--- src/rtl/uart_rx_os.sv ---
// Oversampling UART receiver: 2-flop synchroniser, 3-sample majority vote, parity/framing/overrun flags, valid/ready output.
// Optional break detection is enabled by defining UART_RX_BREAK_DETECT_EN.
module uart_rx_os #(
  parameter int CLOCK_FREQ = 12000000,
  parameter int BAUD_RATE  = 19200,
  parameter int DATA_BITS  = 8,
  parameter int PARITY     = 0,
  parameter int OVERSAMPLE = 16
) (
  input  logic                 clk,
  input  logic                 rst_n,
  input  logic                 rxd,
  input  logic                 enable,
  output logic [DATA_BITS-1:0] data,
  output logic                 valid,
  input  logic                 ready,
  output logic                 frame_err,
  output logic                 parity_err,
  output logic                 overrun,
`ifdef UART_RX_BREAK_DETECT_EN
  output logic                 break_det,
`endif
  output logic                 busy
);

  localparam int DIV   = CLOCK_FREQ / (BAUD_RATE * OVERSAMPLE);
  localparam int DIV_W = (DIV > 1) ? $clog2(DIV) : 1;
  localparam int S_W   = $clog2(OVERSAMPLE);
  localparam int B_W   = $clog2(DATA_BITS);
  localparam logic [DIV_W-1:0] DIV_LAST = DIV_W'(DIV - 1);
  localparam logic [S_W-1:0]   S_LO     = S_W'(OVERSAMPLE / 2 - 1);
  localparam logic [S_W-1:0]   S_MID    = S_W'(OVERSAMPLE / 2);
  localparam logic [S_W-1:0]   S_HI     = S_W'(OVERSAMPLE / 2 + 1);
  localparam logic [S_W-1:0]   S_LAST   = S_W'(OVERSAMPLE - 1);
  localparam logic [B_W-1:0]   B_LAST   = B_W'(DATA_BITS - 1);

  typedef enum logic [2:0] {
    S_IDLE,
    S_START,
    S_DATA,
    S_PARITY,
`ifdef UART_RX_BREAK_DETECT_EN
    S_BREAK,
`endif
    S_STOP
  } state_t;

  state_t r_state, w_state_nxt;

  logic                 r_sync1, r_sync2, r_rx_d;
  logic [DIV_W-1:0]     r_div_cnt;
  logic [S_W-1:0]       r_s;
  logic [B_W-1:0]       r_bitcnt;
  logic [1:0]           r_smp;
  logic [DATA_BITS-1:0] r_shift;
  logic                 r_par_mis, r_done, r_ferr_new;
  logic [DATA_BITS-1:0] r_data;
  logic                 r_valid, r_ferr, r_perr, r_ovr;
`ifdef UART_RX_BREAK_DETECT_EN
  logic                 r_brk_new, r_brk;
  logic                 w_brk_frame;
`endif

  logic w_rx, w_start, w_tick, w_dec, w_end, w_maj, w_exp_par, w_hs, w_load;

  assign w_rx      = r_sync2;
  assign w_start   = (r_state == S_IDLE) && enable && r_rx_d && !w_rx;
  assign w_tick    = (r_state != S_IDLE) && (r_div_cnt == DIV_LAST);
  assign w_dec     = w_tick && (r_s == S_HI);
  assign w_end     = w_tick && (r_s == S_LAST);
  assign w_maj     = (r_smp[0] & r_smp[1]) | (r_smp[0] & w_rx) | (r_smp[1] & w_rx);
  assign w_exp_par = (PARITY == 1) ? ~(^r_shift) : (^r_shift);
  assign w_hs      = r_valid && ready;
  assign w_load    = r_done && (!r_valid || w_hs);
`ifdef UART_RX_BREAK_DETECT_EN
  assign w_brk_frame = !w_maj && (r_shift == '0);
`endif

  always_ff @(posedge clk or negedge rst_n) begin
    if (!rst_n) begin
      r_sync1 <= 1'b1;
      r_sync2 <= 1'b1;
      r_rx_d  <= 1'b1;
      r_state <= S_IDLE;
    end else begin
      r_sync1 <= rxd;
      r_sync2 <= r_sync1;
      r_rx_d  <= r_sync2;
      r_state <= w_state_nxt;
    end
  end

  always_comb begin
    w_state_nxt = r_state;
    case (r_state)
      S_IDLE:   if (w_start) w_state_nxt = S_START;
      S_START: begin
        if (w_dec && w_maj) w_state_nxt = S_IDLE;
        else if (w_end)     w_state_nxt = S_DATA;
      end
      S_DATA:   if (w_end && (r_bitcnt == B_LAST)) w_state_nxt = (PARITY != 0) ? S_PARITY : S_STOP;
      S_PARITY: if (w_end) w_state_nxt = S_STOP;
      S_STOP: begin
`ifdef UART_RX_BREAK_DETECT_EN
        if (w_dec) w_state_nxt = w_brk_frame ? S_BREAK : S_IDLE;
`else
        if (w_dec) w_state_nxt = S_IDLE;
`endif
      end
`ifdef UART_RX_BREAK_DETECT_EN
      S_BREAK:  if (w_tick && w_rx && (r_s == S_LAST)) w_state_nxt = S_IDLE;
`endif
      default:  w_state_nxt = S_IDLE;
    endcase
  end

  always_ff @(posedge clk or negedge rst_n) begin
    if (!rst_n) begin
      r_div_cnt <= '0;
      r_s       <= '0;
      r_bitcnt  <= '0;
    end else if (w_start) begin
      r_div_cnt <= '0;
      r_s       <= '0;
      r_bitcnt  <= '0;
    end else if (r_state != S_IDLE) begin
      r_div_cnt <= w_tick ? '0 : r_div_cnt + 1'b1;
      if (w_tick) begin
`ifdef UART_RX_BREAK_DETECT_EN
        // In BREAK, r_s counts consecutive high samples instead of bit phase.
        if (r_state == S_STOP && w_state_nxt == S_BREAK) r_s <= '0;
        else if (r_state == S_BREAK) r_s <= w_rx ? r_s + 1'b1 : '0;
        else
`endif
        r_s <= (r_s == S_LAST) ? '0 : r_s + 1'b1;
      end
      if (r_state == S_DATA && w_end) r_bitcnt <= r_bitcnt + 1'b1;
    end
  end

  always_ff @(posedge clk or negedge rst_n) begin
    if (!rst_n) begin
      r_smp      <= '1;
      r_shift    <= '0;
      r_par_mis  <= 1'b0;
      r_done     <= 1'b0;
      r_ferr_new <= 1'b0;
`ifdef UART_RX_BREAK_DETECT_EN
      r_brk_new  <= 1'b0;
`endif
    end else begin
      if (w_tick && r_s == S_LO)  r_smp[0] <= w_rx;
      if (w_tick && r_s == S_MID) r_smp[1] <= w_rx;
      if (r_state == S_DATA && w_dec) r_shift <= {w_maj, r_shift[DATA_BITS-1:1]};
      if (w_start) r_par_mis <= 1'b0;
      else if (r_state == S_PARITY && w_dec) r_par_mis <= w_maj ^ w_exp_par;
      r_done <= (r_state == S_STOP) && w_dec;
      if ((r_state == S_STOP) && w_dec) begin
        r_ferr_new <= !w_maj;
`ifdef UART_RX_BREAK_DETECT_EN
        r_brk_new  <= w_brk_frame;
`endif
      end
    end
  end

  always_ff @(posedge clk or negedge rst_n) begin
    if (!rst_n) begin
      r_data  <= '0;
      r_valid <= 1'b0;
      r_ferr  <= 1'b0;
      r_perr  <= 1'b0;
      r_ovr   <= 1'b0;
`ifdef UART_RX_BREAK_DETECT_EN
      r_brk   <= 1'b0;
`endif
    end else if (w_load) begin
      r_data  <= r_shift;
      r_valid <= 1'b1;
      r_ferr  <= r_ferr_new;
      r_perr  <= r_par_mis;
      if (w_hs) r_ovr <= 1'b0;
`ifdef UART_RX_BREAK_DETECT_EN
      r_brk   <= r_brk_new;
`endif
    end else if (r_done) begin
      r_ovr   <= 1'b1;
    end else if (w_hs) begin
      r_valid <= 1'b0;
      r_ferr  <= 1'b0;
      r_perr  <= 1'b0;
      r_ovr   <= 1'b0;
`ifdef UART_RX_BREAK_DETECT_EN
      r_brk   <= 1'b0;
`endif
    end
  end

  assign data       = r_data;
  assign valid      = r_valid;
  assign frame_err  = r_ferr;
  assign parity_err = r_perr;
  assign overrun    = r_ovr;
  assign busy       = (r_state != S_IDLE);
`ifdef UART_RX_BREAK_DETECT_EN
  assign break_det  = r_brk;
`endif

endmodule

--- config.mk ---
export PLATFORM = asap7
export DESIGN_NAME = uart_rx_os
export DESIGN_NICKNAME = d
export VERILOG_FILES = /design/src/rtl/uart_rx_os.sv
export SDC_FILE = /design/constraint.sdc
export NUM_CORES = 1
export LEC_CHECK = 0
export BUFFER_PORTS_ARGS = -buffer_cell BUFx4_ASAP7_75t_R
export CAP_MARGIN = 20
export CORE_UTILIZATION = 28
export CORNER = TC
export CTS_CLUSTER_DIAMETER = 40
export DETAILED_ROUTE_END_ITERATION = 7
export PLACE_DENSITY = 0.58
export SLEW_MARGIN = 20
export SYNTH_ARGS = -nofsm -noshare
export SYNTH_HDL_FRONTEND = slang
export SYNTH_SLANG_ARGS = --single-unit
--- constraint.sdc ---
# times in ps, capacitances in fF
create_clock -name clk -period 320 [get_ports clk]
set_clock_uncertainty 5 [all_clocks]
set_input_delay 64 -clock clk [delete_from_list [all_inputs] [get_ports clk]]
set_output_delay 64 -clock clk [all_outputs]
set_load 2 [all_outputs]
Yosys cells after proc, flatten, opt, wreduce, memory -nomap -nowiden --
Index checks and enable logic that the tools add are counted.
Storage, ports and cells: input port bits 5, word-level logic and storage cells 102, register bits after elaboration 44, output and inout port bits 13
Operators by class: eq/ne operators 16, add/sub/neg operators 3, mux-type cells 27, bitwise operators 6, reduce and logical (&&, ||, !) cells 32
Operator list (number):
- $mux 3 | 9
- $mux 6 | 3
- $logic_and 1x1->1 | 16
- $mux 4 | 4
- $pmux 3 s5 | 1
- $eq 4x4->1 const B | 3
- $mux 1 | 10
- $reduce_bool 2->1 | 5
- $ne 2x2->1 const B | 4
- $reduce_xor 8->1 | 1
- $add 6x1->6 const B | 1
- $eq 3x2->1 const B | 2
- $eq 3x3->1 const B | 2
- $eq 6x6->1 const B | 1
- $reduce_and 2->1 | 3
- $reduce_and 5->1 | 1
- $add 4x1->4 const B | 1
- $eq 4x3->1 const B | 1
- $add 3x1->3 const B | 1
- $and 1x1->1 | 3
- $eq 3x1->1 const B | 1
- $logic_not 1->1 | 3
- $logic_not 3->1 | 1
- $ne 3x3->1 const B | 1
- 5 further kinds | 6

Logic depth before layout (Yosys ltp) --
Gate-level depths: netlist of the first run.
depth in word-level cells 7, mapped depth 7, depth with buffers taken out 5

Least setup slack after synthesis of the first run --
Ideal clock, no wire load.
kind reg-to-reg, start register r_state[0], end register r_smp[0], data required time 296.2 ps, data arrival time 296.3 ps, period minus slack after synthesis 320.1 ps, setup slack -0.1 ps, cell stages (with the launch flop) 8, path through DFFASRHQNx1 > AND3x1 > BUFx6f > OR5x1 > BUFx6f > OR5x1 > NAND2x1 > OA21x2
Between the ends: word-level cells in the longest chain between the ends 3
Ends and longest elaborated chain:
- from (decl) | line 48 | state_t r_state, w_state_nxt;
- from (signal assigned) | line 89 | r_state <= w_state_nxt;
- $reduce_bool 3->1 | line 68 | assign w_tick = (r_state != S_IDLE) && (r_div_cnt == DIV_LAST);
- $logic_and 1x1->1 | line 68
- $logic_and 1x1->1 | line 152 | if (w_tick && r_s == S_LO) r_smp[0] <= w_rx;
- to (signal assigned) | line 152
- to (decl) | line 54 | logic [1:0] r_smp;
Every way passes these cells. A chain may end at the register's enable or synchronous reset.

Final worst setup path of the first run --
start register r_div_cnt[1], end register r_bitcnt[2]
Between the ends: word-level cells in the longest chain between the ends 6
Ends and longest elaborated chain:
- from (decl) | line 51 | logic [DIV_W-1:0] r_div_cnt;
- from (signal assigned) | line 127 | r_div_cnt <= w_tick ? '0 : r_div_cnt + 1'b1;
- $eq 6x6->1 | line 68
- $logic_and 1x1->1 | line 68
- $logic_and 1x1->1 | line 70 | assign w_end = w_tick && (r_s == S_LAST);
- $logic_and 1x1->1 | line 137 | if (r_state == S_DATA && w_end) r_bitcnt <= r_bitcnt + 1'b1;
- $reduce_bool 2->1 (no source line)
- $reduce_and 2->1 (no source line)
- to (signal assigned) | line 137
- to (decl) | line 53 | logic [B_W-1:0] r_bitcnt;
Every way passes these cells.

==> out/qor.csv, run 1 <==
stage,metric,value,unit
synth,Syn Std Cell Area,32.2,µm²
status,status,finished clean,
synth,yosys warns,1,
global_routing,vias in the first global route,1937,
critical_path,startpoint types,register,
synth,post-synthesis compound-gate area fraction,15.4,%
power,total power,0.328,mW
floorplanning,# IOs,18,
synth,Simple-Gate Fraction of Synth Area,21.0,%
routing,DR iter-0 viols,33,
routing,wire per inst,1.40,µm
sta,TNS Setup,0,ps
layout,Layout area overhead,22.0,%
layout,Finished Layout Cells,360,
clocking,H-Tree Depth,2,
placement,dpl hpwl,370,µm
synth,adder-cell share of the synthesized area,0.407,%
sta,Final min period,310,ps
sta,Final Hold Vio Count,0,
sta,Final Cycle Share,96.8,%
global_routing,GR Util All Layers,4.08,%
routing,Post-route DRC,0,
power,Max VDD drop,2.50,mV
clocking,Worst-Skew Late Latency,57,ps
critical_path,maximum fanout along the worst path,7,
synth,syn_area_per_cell,0.155,µm²
synth,Syn Inst Count,208,
sta,final setup fails,0,
synth,Seq cells post-synth,44,
routing,vias per inst,5.65,
clocking,clock transition at the registers of the reported paths,24,ps
job,max-cap violation count,0,
critical_path,data arrival time of the worst path,346,ps
sta,unrepaired setup endpoints after global routing,false,
critical_path,"most used cell, CP",OR5x1,
floorplanning,Die X,12.7,µm
power,leakage power,28.5,nW
floorplanning,full die area,162,µm²
clocking,"Gates resized, CTS repair",0,
clocking,Max Root-Sink Buffers,2,
sta,Slew headroom,57.2,%
placement,GPL Wtd Cong,0.525,
synth,sequential area share after synthesis,51.7,%
clocking,CTS tree,done,
synth,XOR/XNOR Fraction of Synth Area,5.97,%
critical_path,"Cell Chain, Critical Path",OR2x2 -> OR5x1 -> OR5x1 -> XOR2x2 -> AND2x2,
floorplanning,chip height,12.7,µm
global_routing,largest net degree at the start of global routing,45,
routing,routed wire length,503,µm
layout,area of the multi-input gates,13.8,µm²
sta,Max Transition Viols Final,0,
synth,main combinational cell family by area after synthesis,simple AND/OR/NAND/NOR gates,
layout,fin nets,286,
floorplanning,Rows,39,
routing,post-route ant nets,0,
sta,f_max,3230,MHz
critical_path,Worst path slowest cell,DFFASRHQNx1,
critical_path,Critical Path Max Stage Delay,78,ps
clocking,post-CTS setup buffers,0,
layout,ant diodes,0,
sta,Hold Worst Slack,7.06,ps
layout,filler cell count,547,
floorplanning,initial cell density of the core,28.6,%
layout,most frequent cells in the layout,"DFFASRHQNx1 (44), TIEHIx1 (44), INVx1 (28)",
placement,number of port buffers,17,
routing,first drt pass iteration count,2,
sta,worst slew pin tran,137,ps
routing,via count,2034,
clocking,TritonCTS Sinks,44,
hold_path,Hold WC Path Type,in2reg,
placement,Cells after DPL,352,
layout,Register Area,16.7,µm²
critical_path,required time of the critical path,357,ps
synth,Synth cell types,26,
clocking,hold buffers post-CTS,0,
layout,layout cell share with drive strength beyond 1,28.7,%
floorplanning,Core Region,113,µm²
power,Pwr per Cell Area,8350,nW/µm²
global_routing,Overflow after GRT,0,
critical_path,crit end category,register,
critical_path,critical path class,reg2reg,
clocking,Root Buffer,BUFx4,
global_routing,first-pass GRT wire length,870,µm
clocking,total CTS buffers,5,
## path summary, 6_finish.rpt
path                       cells after the start                        to                      from  slack, ps
setup / recovery                               5   r_bitcnt[2]$_DFFE_PN0P_  r_div_cnt[1]$_DFFE_PN0P_         10
hold / removal                                 1         r_sync1$_DFF_PN1_                       rxd          7
setup reg to reg                               5   r_bitcnt[2]$_DFFE_PN0P_  r_div_cnt[1]$_DFFE_PN0P_         10
hold reg to reg                                1         r_sync2$_DFF_PN1_         r_sync1$_DFF_PN1_         41
max in group asynchronous                      1      r_smp[1]$_DFFE_PN1P_                     rst_n        238
min in group asynchronous                      1  r_div_cnt[1]$_DFFE_PN0P_                     rst_n         21
## per-layer routing
| metal | vias to the layer above | share of wire (%) | GRT usage [%] | wire, µm |
|---|---|---|---|---|
| M1 | 802 | - | - | - |
| M2 | 1152 | 41 | 8.49 | 205 |
| M3 | 62 | 52 | 8.61 | 263 |
| M4 | 18 | 3.6 | 1.07 | 18 |
| M5 | 0 | 3.2 | 1.74 | 16 |
| M6 | 0 | 0 | 0 | 0 |
| M7 | - | 0 | 0 | 0 |
## cell usage after synthesis, drive strengths merged
master	n	area share (%)
AOI211	1	0.54
BUF	5	1.6
AOI21	11	4.0
OR3	12	3.3
INV	28	3.8
AO21	6	1.6
NOR3	1	0.50
MAJ	1	0.41
OAI21	7	2.5
TIEHI	1	0.14
XNOR2	8	4.0
AND3	10	2.7
DFFASRHQN	44	52
NAND2	13	3.5
OAI22	2	0.90
OR2	4	1.1
XOR2	4	2.0
OR4	8	2.5
OA21	15	4.7
OR5	4	1.4
OA31	1	0.68
OA211	1	0.36
AND4	5	1.6
NOR2	5	1.4
AND2	11	3.0
## flip-flops by register name, summed over array words and instances (netlist names)
register / cells
r_shift: 8
r_state: 3
r_smp: 2
data: 8
r_sync2: 1
frame_err: 1
r_par_mis: 1
r_div_cnt: 6
overrun: 1
valid: 1
r_s: 4
r_ferr_new: 1
r_done: 1
r_sync1: 1
r_rx_d: 1
r_bitcnt: 3
parity_err: 1
## where the power goes
part | switching [mW] | total (mW) | internal, mW
clock network | 0.0530 | 0.0895 | 0.0365
registers | 0.0159 | 0.147 | 0.131
logic | 0.0460 | 0.0920 | 0.0460
## per-stage QoR
step	util [%]	setup WS, ps	area, µm²
global route	34.9	4.75	39.3
finish	34.9	10.4	39.3
CTS	34.9	9.26	39.3
detailed placement	34.3	14.0	38.6
floorplan	-	3.31	34.1
global placement	34.3	19.9	38.6
## critical path, delay by kind of cell (launching register included)
family        cells  cell delay, ps
simple gates      4             174
flops             1              78
xor+xnor          1              37
## logic make-up after synthesis
| kind of cell | after synthesis |
|---|---|
| AO/OA/AOI/OAI | 44 |
| XOR/XNOR | 12 |
| adder cells (fa/ha/maj) | 1 |
| AND/OR/NAND/NOR | 73 |
| flip-flops | 44 |
| other | 1 |
| buffers and inverters | 33 |
## area by class of cell
cell class,count,area share (%)
tie,44,4.89
sequential,44,42.4
timing repair buffer,28,6.86
inverter,28,3.11
multi-input combinational,130,35.0
clock buffer,7,1.67
clock inverter,1,0.259
tap,78,5.78
(Power assumes the default switching activity.)
==> run 2, diff against run 1 <==
- RECOVER_POWER: not set -> 25
==> run 2 against run 1 <==
Compared with the run above: die area is the same; register-to-register slack barely moved; largest power group unchanged; core utilization about the same.
==> out/qor.csv, run 2 (synthesis gave the netlist of run 1 again) <==
stage,metric,value,unit
layout,most frequent cells in the layout,"DFFASRHQNx1 (44), TIEHIx1 (44), INVx1 (28)",
critical_path,worst r2r path cells,5,
critical_path,crit path from,r_div_cnt[1]$_DFFE_PN0P_,
critical_path,"most used cell, CP",OR5x1,
clocking,Max Root-Sink Buffers,2,
job,max-cap violation count,0,
floorplanning,Core Region,113,µm²
hold_path,Hold WC Path Type,in2reg,
sta,unrepaired setup endpoints after global routing,false,
routing,detailed-routing wirelength on M2,205,µm
critical_path,required time of the critical path,357,ps
critical_path,reg-to-reg endpoint,r_bitcnt[2]$_DFFE_PN0P_,
sta,worst slew pin tran,200,ps
critical_path,maximum fanout along the worst path,7,
global_routing,vias in the first global route,1937,
clocking,CTS tree,done,
layout,Layout area overhead,21.9,%
placement,placed inst area,38.6,µm²
floorplanning,# IOs,18,
layout,layout cell share with drive strength beyond 1,28.7,%
clocking,total CTS buffers,5,
layout,Finished Cell Area,39.3,µm²
critical_path,CP Buf/Inv Count,0,
routing,M4 wire len,18,µm
floorplanning,Die X,12.7,µm
global_routing,Overflow after GRT,0,
clocking,Worst-Skew Late Latency,57,ps
sta,f_max,3230,MHz
clocking,TritonCTS Sinks,44,
sta,TNS Setup,0,ps
sta,Max Transition Viols Final,0,
critical_path,Worst Setup EP,r_bitcnt[2]$_DFFE_PN0P_,
sta,Hold Worst Slack,7.05,ps
routing,DR iter-0 viols,33,
sta,final setup fails,0,
floorplanning,full die area,162,µm²
routing,wire per inst,1.40,µm
global_routing,first-pass GRT wire length,870,µm
layout,filler cell count,547,
critical_path,startpoint types,register,
critical_path,Worst R2R Setup Slack,10,ps
routing,post-route ant nets,0,
power,Max VDD drop,2.50,mV
layout,Post-Route Utilization,34.9,%
clocking,clock transition at the registers of the reported paths,24,ps
sta,Slew headroom,37.5,%
placement,GPL Wtd Cong,0.525,
routing,DR top layer,M5,
clocking,post-CTS setup buffers,0,
routing,first drt pass iteration count,2,
layout,ant diodes,0,
clocking,H-Tree Depth,2,
critical_path,Crit path depth,5,
critical_path,"delay-heaviest family, CP",simple AND/OR/NAND/NOR gates,
placement,number of port buffers,17,
critical_path,crit end category,register,
routing,routed wire length,504,µm
floorplanning,Rows,39,
power,total power,0.328,mW
sta,Final min period,310,ps
routing,via count,2033,
critical_path,Worst path slowest cell,DFFASRHQNx1,
layout,Finished Layout Cells,360,
sta,worst setup margin,10.4,ps
placement,Cells after DPL,352,
clocking,"Gates resized, CTS repair",0,
global_routing,GR Util All Layers,4.08,%
power,leakage power,28.5,nW
floorplanning,chip height,12.7,µm
critical_path,critical path class,reg2reg,
global_routing,largest net degree at the start of global routing,45,
routing,Post-route DRC,0,
placement,dpl hpwl,370,µm
critical_path,Critical Path Max Stage Delay,78,ps
clocking,hold buffers post-CTS,0,
routing,vias per inst,5.65,
layout,fin nets,286,
critical_path,data arrival time of the worst path,346,ps
critical_path,"Cell Chain, Critical Path",OR2x2 -> OR5x1 -> OR5x1 -> XOR2x2 -> AND2x2,
sta,Final Hold Vio Count,0,
critical_path,R2R Path Start,r_div_cnt[1]$_DFFE_PN0P_,
routing,Detail Route M3 WL,263,µm
status,status,finished clean,
sta,Final Cycle Share,96.8,%
clocking,Root Buffer,BUFx4,
floorplanning,initial cell density of the core,28.6,%
power,Pwr per Cell Area,8350,nW/µm²
placement,Post-Place Worst Slack,14.0,ps
## run 2: cell types whose count changed in the layout (fill, tap and decap cells not counted)
cell	change
BUFx2	+1
BUFx4	-1
## run 2: worst min path at each step
stage	start	endpoint	depth (start not counted)
floorplan	rst_n	r_rx_d$_DFF_PN1_	0
global placement	r_sync1$_DFF_PN1_	r_sync2$_DFF_PN1_	1
detailed placement	r_sync1$_DFF_PN1_	r_sync2$_DFF_PN1_	1
CTS	rxd	r_sync1$_DFF_PN1_	1
global route	rxd	r_sync1$_DFF_PN1_	1
finish	rxd	r_sync1$_DFF_PN1_	1
## run 2: layout make-up
type | instances | area (µm²) | area share (%)
repair buffers | 28 | 2.67 | 6.79
tie cells | 44 | 1.92 | 4.90
clock buffers | 7 | 0.656 | 1.67
inverters | 28 | 1.22 | 3.12
clock inverters | 1 | 0.102 | 0.260
well taps | 78 | 2.27 | 5.79
flip-flops and latches | 44 | 16.7 | 42.4
multi-input cells | 130 | 13.8 | 35.1
## run 2: worst reg2reg max path, delay by kind of cell (launching register included)
family        cells  stage delay, ps
simple gates      4             175
flops             1              78
xor+xnor          1              37
## run 2: where the power goes
part	switching (mW)	internal [mW]	total (mW)
combinational	0.0460	0.0459	0.0919
sequential	0.0159	0.131	0.147
clock	0.0530	0.0365	0.0895
total	0.115	0.213	0.328
## run 2: routing by layer
metal  vias up  GRT usage, %
M1         802             -
M2        1151          8.49
M3          62          8.61
M4          18          1.07
M5           0          1.74
M6           0             0
M7           -             0
==> run 3, diff against run 2 <==
- ABC_AREA: not set -> 1
==> run 3 against run 2 <==
Compared with the run above: via count rose by 2.8%; wire length rose by 5.2%; core utilization fell by 1.0 points; critical path depth fell by 1; flip-flop and latch count did not move; area after synthesis rose by 8.1%; first-iteration DRC count fell by 36%; sequential share of layout area fell by 2.5 points; cell area rose by 6.2%; non-clock buffer count fell by 7; die area rose by 6.8%.
==> out/qor.csv, run 3 <==
stage,metric,value,unit
status,status,finished clean,
critical_path,crit end category,output pin,
floorplanning,full die area,173,µm²
layout,filler cell count,584,
clocking,CTS tree,done,
clocking,hold buffers post-CTS,0,
hold_path,Hold WC Path Type,in2reg,
synth,adder-cell share of the synthesized area,0.377,%
sta,unrepaired setup endpoints after global routing,false,
synth,sequential area share after synthesis,47.9,%
layout,Finished Cell Area,41.7,µm²
clocking,"Gates resized, CTS repair",0,
layout,layout cell share with drive strength beyond 1,21.8,%
routing,routed wire length,530,µm
layout,area of the multi-input gates,15.5,µm²
clocking,Worst-Skew Late Latency,58,ps
routing,DR iter-0 viols,21,
floorplanning,# IOs,18,
placement,Cells after DPL,384,
critical_path,critical path class,reg2out,
sta,f_max,3260,MHz
sta,Slew headroom,37.0,%
routing,via count,2089,
critical_path,data arrival time of the worst path,238,ps
global_routing,Overflow after GRT,0,
routing,first drt pass iteration count,2,
layout,fin nets,316,
synth,cell taking the most area after synthesis,DFFASRHQNx1,
sta,Final Hold Vio Count,0,
synth,main combinational cell family by area after synthesis,simple AND/OR/NAND/NOR gates,
clocking,TritonCTS Sinks,44,
routing,Post-route DRC,0,
synth,XOR/XNOR Fraction of Synth Area,5.06,%
routing,post-route ant nets,0,
layout,ant diodes,0,
placement,number of port buffers,17,
placement,dpl hpwl,406,µm
sta,Final min period,307,ps
synth,yosys warns,1,
global_routing,vias in the first global route,1964,
sta,Max Transition Viols Final,0,
placement,Post-Place Worst Slack,23.6,ps
synth,Synth top area share,47.9,%
layout,Layout area overhead,19.7,%
floorplanning,Core Region,123,µm²
synth,Simple-Gate Fraction of Synth Area,20.9,%
synth,post-synthesis compound-gate area fraction,18.2,%
sta,worst setup margin,13.2,ps
synth,Seq cells post-synth,44,
clocking,Root Buffer,BUFx4,
layout,Register Area,16.7,µm²
global_routing,largest net degree at the start of global routing,45,
synth,Synth cell types,30,
placement,GPL Wtd Cong,0.520,
job,max-cap violation count,0,
sta,TNS Setup,0,ps
critical_path,maximum fanout along the worst path,5,
floorplanning,Die X,13.2,µm
critical_path,required time of the critical path,251,ps
routing,wire per inst,1.35,µm
synth,Most used DFF post-synth,DFFASRHQNx1,
clocking,Max Root-Sink Buffers,2,
placement,placed inst area,40.7,µm²
power,total power,0.484,mW
global_routing,first-pass GRT wire length,902,µm
global_routing,GR Util All Layers,4.01,%
synth,Synth async-reset ratio,100,%
floorplanning,chip height,13.2,µm
synth,Syn Std Cell Area,34.8,µm²
routing,vias per inst,5.30,
sta,final setup fails,0,
layout,Finished Layout Cells,394,
power,Max VDD drop,3.83,mV
clocking,clock transition at the registers of the reported paths,26,ps
sta,Final Cycle Share,95.9,%
clocking,total CTS buffers,5,
power,Pwr per Cell Area,11600,nW/µm²
floorplanning,initial cell density of the core,28.3,%
sta,worst slew pin tran,202,ps
layout,most frequent cells in the layout,"INVx1 (44), DFFASRHQNx1 (44), TIEHIx1 (44)",
synth,Synth top cells by count,"DFFASRHQNx1 (44), INVx1 (44), NOR2x1 (30), AO21x1 (27), OAI21x1 (19)",
layout,Post-Route Utilization,33.9,%
sta,Hold Worst Slack,6.44,ps
power,leakage power,29.9,nW
synth,largest cells by area after synthesis,"DFFASRHQNx1 (48%), NOR2x1 (7.5%), AO21x1 (6.8%)",
critical_path,startpoint types,register,
synth,Syn Inst Count,243,
synth,syn_area_per_cell,0.143,µm²
clocking,H-Tree Depth,2,
floorplanning,Rows,41,
## run 3: cell type report
type,instances,share of cell area [%]
sequential,44,40.0
multi-input combinational,146,37.2
tap,82,5.73
inverter,49,5.49
timing repair buffer,21,4.93
tie,44,4.61
clock buffer,7,1.82
clock inverter,1,0.210
## run 3: timing repair
action	4_1_cts	5_1_grt
setup buffers	0	2
hold endpoints to repair	0	0
setup endpoints to repair	0	1
## run 3: layer usage
layer | part of all wire [%] | routed length, µm | global-route usage [%]
M4 | 6.0 | 32 | 1.70
M3 | 49 | 260 | 7.66
M7 | 0 | 0 | 0
M5 | 2.1 | 11 | 1.15
M6 | 0 | 0 | 0
M2 | 43 | 226 | 9.22
## run 3: kinds of logic (layout without fill, tap and decap cells)
| group | count (synthesis) | in the layout |
|---|---|---|
| adder cells (fa/ha/maj) | 1 | 1 |
| AO/OA/AOI/OAI | 61 | 61 |
| other | 1 | 44 |
| XOR/XNOR | 11 | 11 |
| AND/OR/NAND/NOR | 73 | 73 |
| flip-flops | 44 | 44 |
| buffers and inverters | 52 | 78 |
## run 3: worst paths after layout
path                                            to  cells after the start                    from  slack (ps)
hold / removal                   r_sync1$_DFF_PN1_                      1                     rxd           6
hold reg to reg                  r_sync2$_DFF_PN1_                      1       r_sync1$_DFF_PN1_          42
min in group asynchronous      data[1]$_DFFE_PN0P_                      1                   rst_n          35
max in group asynchronous        r_sync1$_DFF_PN1_                      1                   rst_n         184
setup reg to reg           r_bitcnt[0]$_DFFE_PN0P_                      7  r_state[0]$_DFFE_PN0P_          28
setup / recovery                              busy                      4  r_state[1]$_DFFE_PN0P_          13
## run 3: critical path: stages (launching register included)
cell	delay (ps)
DFFASRHQNx1	82
NAND2x2	31
NOR2x2	21
INVx3	16
BUFx4	28
## run 3: report_power, final
part	internal, mW	leakage, nW	switching (mW)
Combinational	0.0786	21.8	0.126
Sequential	0.152	7.12	0.0302
Clock	0.0434	1.01	0.0540
Total	0.274	29.9	0.211
